## src/rtl/pret_pkg.sv

```systemverilog
// pret_pkg: shared widths, capture FSM states and the result rounding helper for pret and its result buffer
package pret_pkg;
  localparam int PRET_W = 6;
  localparam int PRET_N = 2;
  localparam int PRET_NC = 1;
  localparam int PRET_TW = PRET_W * PRET_N + PRET_NC;
  localparam int PRET_OW = 6;
  localparam int PRET_DEPTH = 4;
  localparam int PRET_CW = 16;
  typedef enum logic [1:0] {IDLE, RUN, HOLD} pret_buf_state_e;
  // Round-half-up from tw to ow bits, saturating; one guard bit above 32 catches the carry-out.
  function automatic logic [31:0] round_sat(input logic [31:0] bz, input int unsigned tw, input int unsigned ow);
    logic [32:0] sum;
    logic [32:0] max_v;
    int unsigned s;
    s = tw - ow;
    max_v = (33'd1 << ow) - 33'd1;
    if (s == 0) return bz;
    sum = ({1'b0, bz} + (33'd1 << (s - 1))) >> s;
    return (sum > max_v) ? max_v[31:0] : sum[31:0];
  endfunction
endpackage

```

## src/rtl/sync_fifo.sv

```systemverilog
// sync_fifo: first-word-fall-through FIFO
// ports: push_i/data_i write side (ignored when full unless popping), ready_i pops the head when valid_o,
//        data_o head (0 when empty), full_o, level_o occupancy; async active-low rst_n clears pointers and level
module sync_fifo #(
  parameter int WIDTH = 8,
  parameter int DEPTH = 4
) (
  input  logic                     clk,
  input  logic                     rst_n,
  input  logic                     push_i,
  input  logic [WIDTH-1:0]         data_i,
  input  logic                     ready_i,
  output logic                     valid_o,
  output logic                     full_o,
  output logic [WIDTH-1:0]         data_o,
  output logic [$clog2(DEPTH):0]   level_o
);
  localparam int AW = $clog2(DEPTH);
  logic [WIDTH-1:0] mem_q [DEPTH];
  logic [AW-1:0] wr_q, wr_d, rd_q, rd_d;
  logic [AW:0] level_q, level_d;
  logic wr_en, rd_en;
  assign valid_o = level_q != '0;
  assign full_o = level_q == (AW+1)'(DEPTH);
  assign rd_en = valid_o & ready_i;
  // a full FIFO still accepts when the head leaves in the same cycle
  assign wr_en = push_i & (~full_o | rd_en);
  assign data_o = valid_o ? mem_q[rd_q] : '0;
  assign level_o = level_q;
  always_comb begin
    wr_d = wr_en ? wr_q + AW'(1) : wr_q;
    rd_d = rd_en ? rd_q + AW'(1) : rd_q;
    level_d = level_q + (AW+1)'(wr_en) - (AW+1)'(rd_en);
  end
  always_ff @(posedge clk) begin
    if (wr_en) mem_q[wr_q] <= data_i;
  end
  always_ff @(posedge clk or negedge rst_n) begin
    if (!rst_n) begin
      wr_q <= '0;
      rd_q <= '0;
      level_q <= '0;
    end else begin
      wr_q <= wr_d;
      rd_q <= rd_d;
      level_q <= level_d;
    end
  end
endmodule

```

## src/rtl/pret_result_buf.sv

```systemverilog
// pret_result_buf: captures each finished pret run as {rounded Bz, run length} into a drainable FIFO
// ports: start_i marks a run start, done_i/bz_i from pret, out_valid_o/out_ready_i/out_val_o/out_cycles_o head handshake,
//        overflow_o sticky drop flag, level_o occupancy; async active-low rst_n
module pret_result_buf import pret_pkg::*; #(
  parameter int TW = PRET_TW,
  parameter int OW = PRET_OW,
  parameter int DEPTH = PRET_DEPTH,
  parameter int CW = PRET_CW
) (
  input  logic                     clk,
  input  logic                     rst_n,
  input  logic                     start_i,
  input  logic                     done_i,
  input  logic [TW-1:0]            bz_i,
  output logic                     out_valid_o,
  input  logic                     out_ready_i,
  output logic [OW-1:0]            out_val_o,
  output logic [CW-1:0]            out_cycles_o,
  output logic                     overflow_o,
  output logic [$clog2(DEPTH):0]   level_o
);
  pret_buf_state_e state_q, state_d;
  logic [CW-1:0] cnt_q, cnt_d, cycles;
  logic done_q, overflow_q, overflow_d, push, full;
  logic [OW-1:0] rnd;
  logic [OW+CW-1:0] head;
  assign push = (state_q == RUN) & done_i & ~done_q;
  assign cycles = (cnt_q == '1) ? cnt_q : cnt_q + CW'(1);
  assign rnd = OW'(round_sat(32'(bz_i), TW, OW));
  // start wins over capture for the next state; the capture itself still uses the old count
  always_comb begin
    state_d = start_i ? RUN : push ? HOLD : state_q;
    cnt_d = start_i ? '0 : (state_q == RUN && cnt_q != '1) ? cnt_q + CW'(1) : cnt_q;
    overflow_d = overflow_q | (push & full & ~(out_valid_o & out_ready_i));
  end
  always_ff @(posedge clk or negedge rst_n) begin
    if (!rst_n) begin
      state_q <= IDLE;
      cnt_q <= '0;
      done_q <= 1'b0;
      overflow_q <= 1'b0;
    end else begin
      state_q <= state_d;
      cnt_q <= cnt_d;
      done_q <= done_i;
      overflow_q <= overflow_d;
    end
  end
  sync_fifo #(.WIDTH(OW + CW), .DEPTH(DEPTH)) u_fifo (
    .clk     (clk),
    .rst_n   (rst_n),
    .push_i  (push),
    .data_i  ({rnd, cycles}),
    .ready_i (out_ready_i),
    .valid_o (out_valid_o),
    .full_o  (full),
    .data_o  (head),
    .level_o (level_o)
  );
  assign out_val_o = head[OW+CW-1:CW];
  assign out_cycles_o = head[CW-1:0];
  assign overflow_o = overflow_q;
endmodule

```

## config.mk

```make
export PLATFORM = ihp-sg13g2
export DESIGN_NAME = pret_result_buf
export DESIGN_NICKNAME = d
export VERILOG_FILES = /design/src/rtl/pret_pkg.sv /design/src/rtl/sync_fifo.sv /design/src/rtl/pret_result_buf.sv
export SDC_FILE = /design/constraint.sdc
export NUM_CORES = 1
export LEC_CHECK = 0
export ABC_AREA = 1
export ABC_CLOCK_PERIOD_IN_PS = 1800
export BUFFER_PORTS_ARGS = -buffer_cell sg13g2_buf_2
export CAP_MARGIN = 5
export CORE_MARGIN = 20
export CORE_UTILIZATION = 30
export CTS_CLUSTER_DIAMETER = 120
export DETAILED_ROUTE_END_ITERATION = 10
export SLEW_MARGIN = 5
export SYNTH_ARGS = -nofsm -noshare
export SYNTH_HDL_FRONTEND = slang
export SYNTH_SLANG_ARGS = --single-unit
```

## constraint.sdc

```tcl
create_clock -name clk -period 1.8 [get_ports clk]
set_input_delay 0.18 -clock clk [delete_from_list [all_inputs] [get_ports clk]]
set_output_delay 0.18 -clock clk [all_outputs]
set_load 0.005 [all_outputs]
```

==> results of run 1 <==
==> worst max-delay path: cells and delay by family, from the launching register on <==
| kind | cells | cell delay, ps |
|---|---|---|
| DFF | 1 | 220 |
| and+or+nand+nor | 10 | 990 |
| buffers and inverters | 2 | 280 |
==> registers in the layout, indices dropped and copies added (netlist names) <==
register,count
done_q,1
overflow_o,1
u_fifo.rd_q,2
u_fifo.wr_q,2
state_q,2
u_fifo.level_o,3
u_fifo.mem_q,88
cnt_q,16
==> through the flow <==
step	setup WS [ps]	instance area [um2]
after global placement	173.0	11740
after detailed placement	152.7	11740
after CTS	59.73	13340
after global routing	16.08	13370
after floorplan	118.9	11150
final	168.7	13370
==> metal layers <==
metal,vias up,global-route usage,routed length (um)
Metal2,2133,0.1224,10260
Metal4,0,0.0006833,347
Metal1,2650,-,-
Metal5,-,0,0
Metal3,49,0.08000,8135
==> what timing repair did <==
action	in CTS	in global routing
hold endpoints to repair	2	3
setup buffers	0	1
hold buffers	2	1
setup endpoints to repair	0	15
resized for setup	0	3
==> how the worst max path moves through the flow <==
| stage | start | to | slack, ps | cells past startpoint |
|---|---|---|---|---|
| CTS | u_fifo.rd_q[0] | out_cycles_o[8] | 60 | 7 |
| finish | cnt_q[1] | cnt_q[6] | 170 | 12 |
| global route | u_fifo.rd_q[0] | out_cycles_o[8] | 20 | 7 |
| global placement | cnt_q[1] | cnt_q[7] | 170 | 12 |
| floorplan | cnt_q[0] | cnt_q[9] | 120 | 13 |
| detailed placement | cnt_q[1] | cnt_q[6] | 150 | 12 |
==> cell usage after synthesis, drive strengths merged <==
library cell	n	share of area
nor2b	4	0.0035
inv	97	0.050
nand3	21	0.018
xor2	4	0.0055
buf	43	0.040
and2	1	0.00086
nand2	97	0.068
nand3b	1	0.0012
nand4	18	0.019
o21ai	116	0.10
tiehi	1	0.00069
dfrbpq	115	0.54
mux2	12	0.021
xnor2	13	0.018
a21oi	79	0.068
nor2	27	0.019
nor3	7	0.0081
nand2b	20	0.024
==> cells by family (layout without fill, tap and decap cells) <==
kind of cell           after synthesis  in the layout  share of synthesized area
multiplexers                        12             12                    0.02070
other                                1             88                  0.0006901
buffers and inverters              140            281                    0.08989
AO/OA/AOI/OAI                      195            195                     0.1682
AND/OR/NAND/NOR                    196            196                     0.1613
XOR/XNOR                            17             17                    0.02346
flip-flops                         115            115                     0.5357
==> area by class of cell <==
type                            instances  area, um2
Sequential cell                       115       5634
Inverter                               97      529.8
Fill cell                            2123      20510
Clock inverter                         13      70.76
Clock buffer                           49       1504
Multi-Input combinational cell        420       3930
Tie cell                               88      638.7
Timing Repair Buffer                  122       1065
==> power by group through the flow <==
stage          Sequential (mW)  Combinational, mW  Clock [mW]
4_1_cts                   5.17               2.39        3.72
2_1_floorplan             5.09               1.50           0
6_report                  5.16               2.34        3.68
3_5_place_dp              5.20               2.36           0
5_1_grt                   5.25               2.68        3.85
3_3_place_gp              5.17               2.33           0
==> results.md, run 1 <==
- Worst rel slew slack: 0.9000
- Crit-path max FO: 8
- Via Count: 4832
- Post-synth cell types: 25
- Cell Area, Synth: 10520 um2
- Clk pwr share: 0.329
- Core Rows: 48
- Die area: 51630 um2
- Layout Cells excl Fill: 904
- Root Driver: buf_8
- Pwr dens: 837.0 nW/um2
- Critical Path, Cell by Cell: nand2_2, nor3_2, nand4_1, nor3_2, nand4_1, nor3_2, nand3_1, buf_4, nand2_2, buf_1, nand3_1, nand2_1
- Worst Path Required: 2040 ps
- Avg Vias per Cell: 5.345
- Final setup fails: 0
- VDD IR max: 7.681 mV
- Status: finished, violations left
- Hold wc startpoint: out_ready_i
- Fin nets: 911
- Critical Path AT: 1870 ps
- Sequential Power Share: 0.461
- DRC: 0
- Worst reg-to-reg setup slack: 170 ps
- #FFs+latches synth: 115
- Sequential area share after synthesis: 0.5357
- # port buffers: 38
- First-pass GRT wire length: 30.02 mm
- Antenna fix cells: 0
- CTS tree: done
- Die width: 227.2 um
- Top Ports: 45
- Setup crit end kind: flop
- Switching power: 2.667 mW
- DR pass1 iterations: 4
- Clock Tree Buf Depth: 3
- Area delta synth->final: 27.16%
- Layout Utilization: 0.3947
- RSZ-0062 raised after global routing: false
- Pins over their fanout limit: 1
- Hold Crit Depth: 3
- Share of cells above drive strength 1: 0.1327
- Crit-path max cell delay: 220 ps
- Slew Viols, Final: 0
- Setup_tns: 0 ps
- Die height: 227.2 um
- Total grt overflow: 0
- Startpoint type of the worst setup path: flop
- Initial Util: 0.3104
- Worst reg2reg path endpoint: cnt_q[6]
- Fmax: 0.6130 GHz
- Clock period minus worst slack: 1631 ps
- Final hold vios: 0
- Dpl cells: 838
- Routability Congestion: 0.4721
- Total track usage: 0.04961
- Most common cell after layout, fill and taps aside: o21ai_1
- Tapcell count: 0
- Hold path endpoint: u_fifo.level_o[0]
- Comb power frac: 0.209
- WL per Instance: 20.73 um
- Setup Crit Path Kind: reg2reg
- R2R depth: 12
- Clock sinks: 115
- Hold slack: 61.79 ps
- Cells after synthesis: 676
- Warnings, synthesis: 1
- CTS clock-pin slew for the worst setup and hold paths: 20 ps
- First DRT Iteration DRCs: 162
- Total CTS buffers: 49
- Total Power: 11.19 mW
- Most frequent cells in the layout: 116 x o21ai_1, 115 x dfrbpq_1, 109 x inv_1
- Worst Tran Pin Value: 250.7 ps
- LEAKAGE: 1358 nW
- Max-cap violations: 0
- RR Startpoint: cnt_q[1]
- Clk Latency, worst-skew pair: 370 ps
- CP most frequent cell: nor3_2
- Vias in the first global route: 4960
- Clock Skew: 13.80 ps
- Initial antenna violation count: 0
- HPWL after DPL: 13.82 mm
- Failing checks: max-fanout violations
- Internal power: 8.524 mW
- Switching share of power: 0.2383
- Fin crit share: 0.9063
- Post-DRT Antenna Nets: 0
- Critical-path top delay cell: dfrbpq_1
- Final wirelength: 18.74 mm
- Hold crit path type: in2reg
- Core Box Area: 33880 um2
- Largest net degree at the start of global routing: 17
- Syn Area/Cell: 15.56 um2
- Clock H-tree levels: 5
(Power assumes the default switching activity.)
==> run 2: changes to the inputs <==
--- a/config.mk
+++ b/config.mk
@@ -13,6 +13,7 @@
 export CORE_UTILIZATION = 30
 export CTS_CLUSTER_DIAMETER = 120
 export DETAILED_ROUTE_END_ITERATION = 10
+export HOLD_SLACK_MARGIN = 0.1
 export SLEW_MARGIN = 5
 export SYNTH_ARGS = -nofsm -noshare
 export SYNTH_HDL_FRONTEND = slang
==> run 2 against run 1 <==
The flow still finishes with violations (max-fanout violations). Global-route usage hardly changed. Worst setup slack worse by 1.1 ps. First-iteration DRC count is 8.6% higher. Sequential power hardly changed. Critical path depth stayed put. Sequential cell count stayed put. Clock-buffer cell count stayed put. Utilization hardly changed. Critical path type unchanged. Critical endpoint unchanged. Largest power group unchanged.
==> results.md, run 2 (same netlist as run 1, synthesis figures left out) <==
- Status: finished, violations left (unchanged)
- Failing checks: max-fanout violations (unchanged)
- Clk pwr share: 0.329 (about the same)
- Top Ports: 45 (unchanged)
- Fin area: 13390 um2 (was 13370 um2)
- WL per Instance: 20.67 um (was 20.73 um)
- Most frequent cells in the layout: 116 x o21ai_1, 115 x dfrbpq_1, 109 x inv_1 (unchanged)
- Via Count: 4841 (was 4832)
- Metal3 Routed Length: 8.105 mm (was 8.135 mm)
- Setup Crit Path Kind: reg2reg (unchanged)
- Initial Util: 0.3104 (unchanged)
- Hold Crit Depth: 4 (was 3)
- Core Rows: 48 (unchanged)
- WL Metal4: 289 um (was 347 um)
- Hold crit path type: in2reg (unchanged)
- Worst rel slew slack: 0.9021 (was 0.9000)
- Pwr dens: 836.1 nW/um2 (was 837.0 nW/um2)
- Share of cells above drive strength 1: 0.1326 (was 0.1327)
- HPWL after DPL: 13.82 mm (unchanged)
- RSZ-0062 raised after global routing: false (unchanged)
- Tapcell count: 0 (unchanged)
- Switching share of power: 0.2383 (about the same)
- VDD IR max: 7.680 mV (was 7.681 mV)
- Avg Vias per Cell: 5.349 (was 5.345)
- Vias in the first global route: 4971 (was 4960)
- Final wirelength: 18.71 mm (was 18.74 mm)
- Fin nets: 912 (was 911)
- CP top delay family: simple AND/OR/NAND/NOR gates (unchanged)
- Worst reg-to-reg setup slack: 170 ps (about the same)
- Reg with most FFs: u_fifo.mem_q (unchanged)
- Worst Tran Pin Value: 245.5 ps (was 250.7 ps)
- Antenna fix cells: 0 (unchanged)
- Final hold vios: 0 (unchanged)
- CTS clock-pin slew for the worst setup and hold paths: 20 ps (about the same)
- Clock H-tree levels: 5 (unchanged)
- Setup_tns: 0 ps (unchanged)
- Largest net degree at the start of global routing: 17 (unchanged)
- Comb power frac: 0.210 (was 0.209)
- Critical-path top delay cell: dfrbpq_1 (unchanged)
- Layout Utilization: 0.3952 (was 0.3947)
- Clock sinks: 115 (unchanged)
- LEAKAGE: 1358 nW (about the same)
- Pins over their fanout limit: 1 (unchanged)
- Worst Path Required: 2040 ps (about the same)
- Dpl cells: 838 (unchanged)
- Initial antenna violation count: 0 (unchanged)
- FF/Latch Area: 5634 um2 (unchanged)
- Clk Latency, worst-skew pair: 370 ps (about the same)
- Max reg flops: 88 (unchanged)
- Setup crit end kind: flop (unchanged)
- Die height: 227.2 um (unchanged)
- Fin crit share: 0.9069 (was 0.9063)
- Dpl ws: 152.7 ps (unchanged)
- Clock Skew: 13.92 ps (was 13.80 ps)
- Post-DRT Antenna Nets: 0 (unchanged)
- Final Worst Setup Slack: 167.6 ps (was 168.7 ps)
- Slew Viols, Final: 0 (unchanged)
- Crit-path max FO: 8 (unchanged)
- Final setup fails: 0 (unchanged)
- Die area: 51630 um2 (unchanged)
- Clock period minus worst slack: 1632 ps (was 1631 ps)
- Layout Cells excl Fill: 905 (was 904)
- Area delta synth->final: 27.31% (was 27.16%)
- Crit-path max cell delay: 220 ps (about the same)
- Hold slack: 136.0 ps (was 61.79 ps)
- DR pass1 iterations: 4 (unchanged)
- Switching power: 2.667 mW (about the same)
- Buf/Inv on CP: 2 (unchanged)
- Die width: 227.2 um (unchanged)
- Fmax: 0.6126 GHz (was 0.6130 GHz)
- Critical Path AT: 1870 ps (about the same)
- Routability Congestion: 0.4721 (unchanged)
- First DRT Iteration DRCs: 176 (was 162)
- Area of the multi-input gates: 3930 um2 (unchanged)
- Most common cell after layout, fill and taps aside: o21ai_1 (unchanged)
- Total Power: 11.19 mW (about the same)
- R2R depth: 12 (unchanged)
- Total track usage: 0.04957 (was 0.04961)
- Worst reg2reg path endpoint: cnt_q[6] (unchanged)
- Metal2 Wirelength: 10.31 mm (was 10.26 mm)
- Internal power: 8.525 mW (was 8.524 mW)
- CTS tree: done (unchanged)
- Critical Path, Cell by Cell: nand2_2, nor3_2, nand4_1, nor3_2, nand4_1, nor3_2, nand3_1, buf_4, nand2_2, buf_1, nand3_1, nand2_1 (unchanged)
- Total grt overflow: 0 (unchanged)
- Clock Tree Buf Depth: 3 (unchanged)
- DRC: 0 (unchanged)
- Max-cap violations: 0 (unchanged)
- Post-placement cell area: 11740 um2 (unchanged)
- First-pass GRT wire length: 30.03 mm (was 30.02 mm)
- CP most frequent cell: nor3_2 (unchanged)
- # port buffers: 38 (unchanged)
- Hold wc startpoint: bz_i[12] (was out_ready_i)
- Hold path endpoint: u_fifo.mem_q[2][21] (was u_fifo.level_o[0])
- RR Startpoint: cnt_q[1] (unchanged)
- Total CTS buffers: 49 (unchanged)
- Sequential Power Share: 0.461 (about the same)
- Fillers: 2122 (was 2123)
- Root Driver: buf_8 (unchanged)
- Startpoint type of the worst setup path: flop (unchanged)
- Core Box Area: 33880 um2 (unchanged)
## run 2: worst reg2reg max path: stages (launching register included)
cell and delay (ps):
dfrbpq_1 220, nand2_2 80, nor3_2 90, nand4_1 160, nor3_2 110, nand4_1 160, nor3_2 110, nand3_1 90
buf_4 120, nand2_2 30, buf_1 170, nand3_1 110, nand2_1 50
## run 2: cell type report
class,instances,area share
Clock inverter,13,0.005285
Timing Repair Buffer,123,0.08077
Inverter,97,0.03957
Multi-Input combinational cell,420,0.2935
Sequential cell,115,0.4208
Tie cell,88,0.04770
Clock buffer,49,0.1123
## run 2: per-layer routing
layer   vias up  GRT usage  share of wire
Metal2     2136     0.1224           0.55
Metal3       54    0.07986           0.43
Metal1     2651          -              -
Metal5        -          0              0
Metal4        0  0.0006833          0.015
## run 2: worst max path at each step
stage	from	to	slack (ps)	cells after the start
2_1_floorplan	cnt_q[0]	cnt_q[9]	120	13
3_3_place_gp	cnt_q[1]	cnt_q[7]	170	12
3_5_place_dp	cnt_q[1]	cnt_q[6]	150	12
4_1_cts	u_fifo.rd_q[0]	out_cycles_o[8]	60	7
5_1_grt	u_fifo.rd_q[0]	out_cycles_o[8]	20	7
6_report	cnt_q[1]	cnt_q[6]	170	12
## run 2: power by group through the flow
stage,combinational (mW),sequential (mW),clock (mW)
2_1_floorplan,1.50,5.09,0
3_3_place_gp,2.33,5.17,0
4_1_cts,2.39,5.17,3.72
3_5_place_dp,2.36,5.20,0
6_report,2.35,5.16,3.68
5_1_grt,2.68,5.25,3.85
## run 2: what timing repair did
| item | in CTS | in global routing |
|---|---|---|
| hold buffers | 4 | 0 |
| resized for setup | 0 | 3 |
| endpoints found under the setup margin | 0 | 15 |
| setup buffers | 0 | 1 |
| endpoints found under the hold margin | 11 | 0 |
==> run 3: changes to the inputs <==
--- a/config.mk
+++ b/config.mk
@@ -14,6 +14,7 @@
 export CTS_CLUSTER_DIAMETER = 120
 export DETAILED_ROUTE_END_ITERATION = 10
 export HOLD_SLACK_MARGIN = 0.1
+export SETUP_SLACK_MARGIN = 0.3
 export SLEW_MARGIN = 5
 export SYNTH_ARGS = -nofsm -noshare
 export SYNTH_HDL_FRONTEND = slang
==> run 3 against run 2 <==
The flow still finishes with violations (max-fanout violations). Via count increased by 1.3%. Register-to-register slack worse by 60 ps. Non-clock buffer count is 15 higher. Clock power about the same. Wire length rose by 3.2%. Hold slack better by 19 ps. Maximum frequency down 3.8%. Clock skew fell by 2.8 ps. Final cell count rose by 1.7%. Largest power group unchanged.
==> results.md, run 3 (same netlist as run 1, synthesis figures left out) <==
- Status: finished, violations left (unchanged)
- Failing checks: max-fanout violations (unchanged)
- Fmax: 0.5896 GHz (was 0.6126 GHz)
- Fin nets: 927 (was 912)
- Gr busiest metal: Metal2 (unchanged)
- Clock sinks: 115 (unchanged)
- Share of cells above drive strength 1: 0.2174 (was 0.1326)
- Total CTS buffers: 49 (unchanged)
- Clk pwr share: 0.325 (was 0.329)
- Die area: 51630 um2 (unchanged)
- Area delta synth->final: 31.59% (was 27.31%)
- Clock period minus worst slack: 1696 ps (was 1632 ps)
- DRC: 0 (unchanged)
- Critical Path AT: 1930 ps (was 1870 ps)
- Switching power: 2.734 mW (was 2.667 mW)
- Max reg flops: 88 (unchanged)
- Core Rows: 48 (unchanged)
- Grt Metal2 use: 0.1290 (was 0.1224)
- Pwr dens: 822.3 nW/um2 (was 836.1 nW/um2)
- Post-DRT Antenna Nets: 0 (unchanged)
- Most frequent cells in the layout: 116 x o21ai_1, 110 x dfrbpq_1, 106 x inv_1 (was 116 x o21ai_1, 115 x dfrbpq_1, 109 x inv_1)
- R2R depth: 14 (was 12)
- Final hold vios: 0 (unchanged)
- Core Box Area: 33880 um2 (unchanged)
- Avg Vias per Cell: 5.328 (was 5.349)
- First DRT Iteration DRCs: 229 (was 176)
- Metal4 usage in global routing: 0 (was 0.0006833)
- Final wirelength: 19.31 mm (was 18.71 mm)
- Total track usage: 0.05038 (was 0.04957)
- RSZ-0062 raised after global routing: true (was false)
- DR pass1 iterations: 4 (unchanged)
- Crit path from: cnt_q[3] (was cnt_q[1])
- RR Startpoint: cnt_q[3] (was cnt_q[1])
- Tapcell count: 0 (unchanged)
- Worst reg-to-reg setup slack: 100 ps (was 170 ps)
- CTS clock-pin slew for the worst setup and hold paths: 20 ps (about the same)
- Pins over their fanout limit: 1 (unchanged)
- Layout Utilization: 0.4085 (was 0.3952)
- Crit path capture: u_fifo.mem_q[1][2] (was cnt_q[6])
- Final setup fails: 0 (unchanged)
- Setup crit end kind: flop (unchanged)
- Antenna fix cells: 0 (unchanged)
- Grt Metal3 use: 0.07814 (was 0.07986)
- Worst rel slew slack: 0.8984 (was 0.9021)
- Crit-path max FO: 6 (was 8)
- Initial Util: 0.3104 (unchanged)
- Slew Viols, Final: 0 (unchanged)
- Clock Skew: 11.08 ps (was 13.92 ps)
- Worst Path Required: 2040 ps (about the same)
- Via Count: 4902 (was 4841)
- Hold crit path type: in2reg (unchanged)
- Die width: 227.2 um (unchanged)
- Clk Latency, worst-skew pair: 370 ps (about the same)
- Max-cap violations: 0 (unchanged)
- Fin crit share: 0.9423 (was 0.9069)
- First-pass GRT wire length: 30.35 mm (was 30.03 mm)
- Sequential Power Share: 0.455 (was 0.461)
- Die height: 227.2 um (unchanged)
- CTS tree: done (unchanged)
- Worst reg2reg path endpoint: u_fifo.mem_q[1][2] (was cnt_q[6])
- Reg with most FFs: u_fifo.mem_q (unchanged)
- Largest net degree at the start of global routing: 17 (unchanged)
- Initial antenna violation count: 0 (unchanged)
- Top Ports: 45 (unchanged)
- WL per Instance: 20.99 um (was 20.67 um)
- Most common cell after layout, fill and taps aside: o21ai_1 (unchanged)
- VDD IR max: 10.39 mV (was 7.680 mV)
- Setup_tns: 0 ps (unchanged)
- Switching share of power: 0.2402 (was 0.2383)
- # port buffers: 38 (unchanged)
- Worst Tran Pin Value: 254.7 ps (was 245.5 ps)
- Setup Crit Path Kind: reg2reg (unchanged)
- Routability Congestion: 0.4709 (was 0.4721)
- Clock Tree Buf Depth: 3 (unchanged)
- Hold wc startpoint: bz_i[12] (unchanged)
- Vias in the first global route: 4916 (was 4971)
- Fillers: 2108 (was 2122)
- Clock H-tree levels: 5 (unchanged)
- HPWL after DPL: 13.73 mm (was 13.82 mm)
- Total grt overflow: 0 (unchanged)
- LEAKAGE: 1337 nW (was 1358 nW)
- Comb power frac: 0.220 (was 0.210)
- Internal power: 8.644 mW (was 8.525 mW)
- Root Driver: buf_8 (unchanged)
- Startpoint type of the worst setup path: flop (unchanged)
## run 3: worst min path at each step
stage                           to  slack [ps]  depth (start not counted)
2_1_floorplan               done_q         210                          0
3_3_place_gp            overflow_o         280                          2
3_5_place_dp                done_q         280                          1
4_1_cts        u_fifo.mem_q[2][21]         130                          4
5_1_grt        u_fifo.mem_q[0][21]         140                          3
6_report       u_fifo.mem_q[2][21]         160                          4
## run 3: layout make-up
cell class / instances / area [um2] / area share
Sequential cell: 115 / 5643 / 0.4078
Multi-Input combinational cell: 420 / 4113 / 0.2972
Inverter: 97 / 546.1 / 0.03947
Timing Repair Buffer: 138 / 1323 / 0.09558
Clock inverter: 13 / 70.76 / 0.005113
Clock buffer: 49 / 1504 / 0.1087
Tie cell: 88 / 638.7 / 0.04615
## run 3: repair_timing
action,CTS,global route
resized for setup,32,71
pin swaps,2,9
hold buffers,4,0
cloned,0,0
endpoints found under the setup margin,104,119
endpoints found under the hold margin,11,0
setup buffers,5,8
## run 3: through the flow
step | cell area [um2] | total power, mW | hold slack [ps] | worst slack, ps | instances
2_1_floorplan | 11150 | 6.588 | 212.2 | 118.9 | 763
6_report | 13840 | 11.38 | 155.0 | 103.9 | 920
3_5_place_dp | 11700 | 7.546 | 282.6 | 32.77 | 841
5_1_grt | 13840 | 12.01 | 142.6 | -47.61 | 920
3_3_place_gp | 11700 | 7.495 | 278.4 | 47.27 | 841
4_1_cts | 13480 | 11.36 | 130.3 | 127.4 | 912
## run 3: critical path, stage by stage, from the launching register on
cell and delay, ps:
dfrbpq_2 190, inv_1 40, nor3_2 100, nand4_1 100
buf_2 110, nor3_2 120, nand4_1 180, nor3_2 130
nand3_1 140, buf_4 130, buf_4 80, buf_8 80
nand2b_2 70, nand2_2 50, o21ai_1 40
## run 3: power by group through the flow
stage / Combinational [mW] / Sequential, mW / Clock (mW)
2_1_floorplan: 1.50 / 5.09 / 0
3_3_place_gp: 2.32 / 5.17 / 0
3_5_place_dp: 2.35 / 5.20 / 0
4_1_cts: 2.43 / 5.18 / 3.74
5_1_grt: 2.87 / 5.26 / 3.88
6_report: 2.51 / 5.18 / 3.69
## run 3: metal layers
layer / wire length (um) / vias to the layer above
Metal4: 523 / 2
Metal3: 8085 / 71
Metal5: 42 / -
Metal2: 10660 / 2139
Metal1: - / 2690
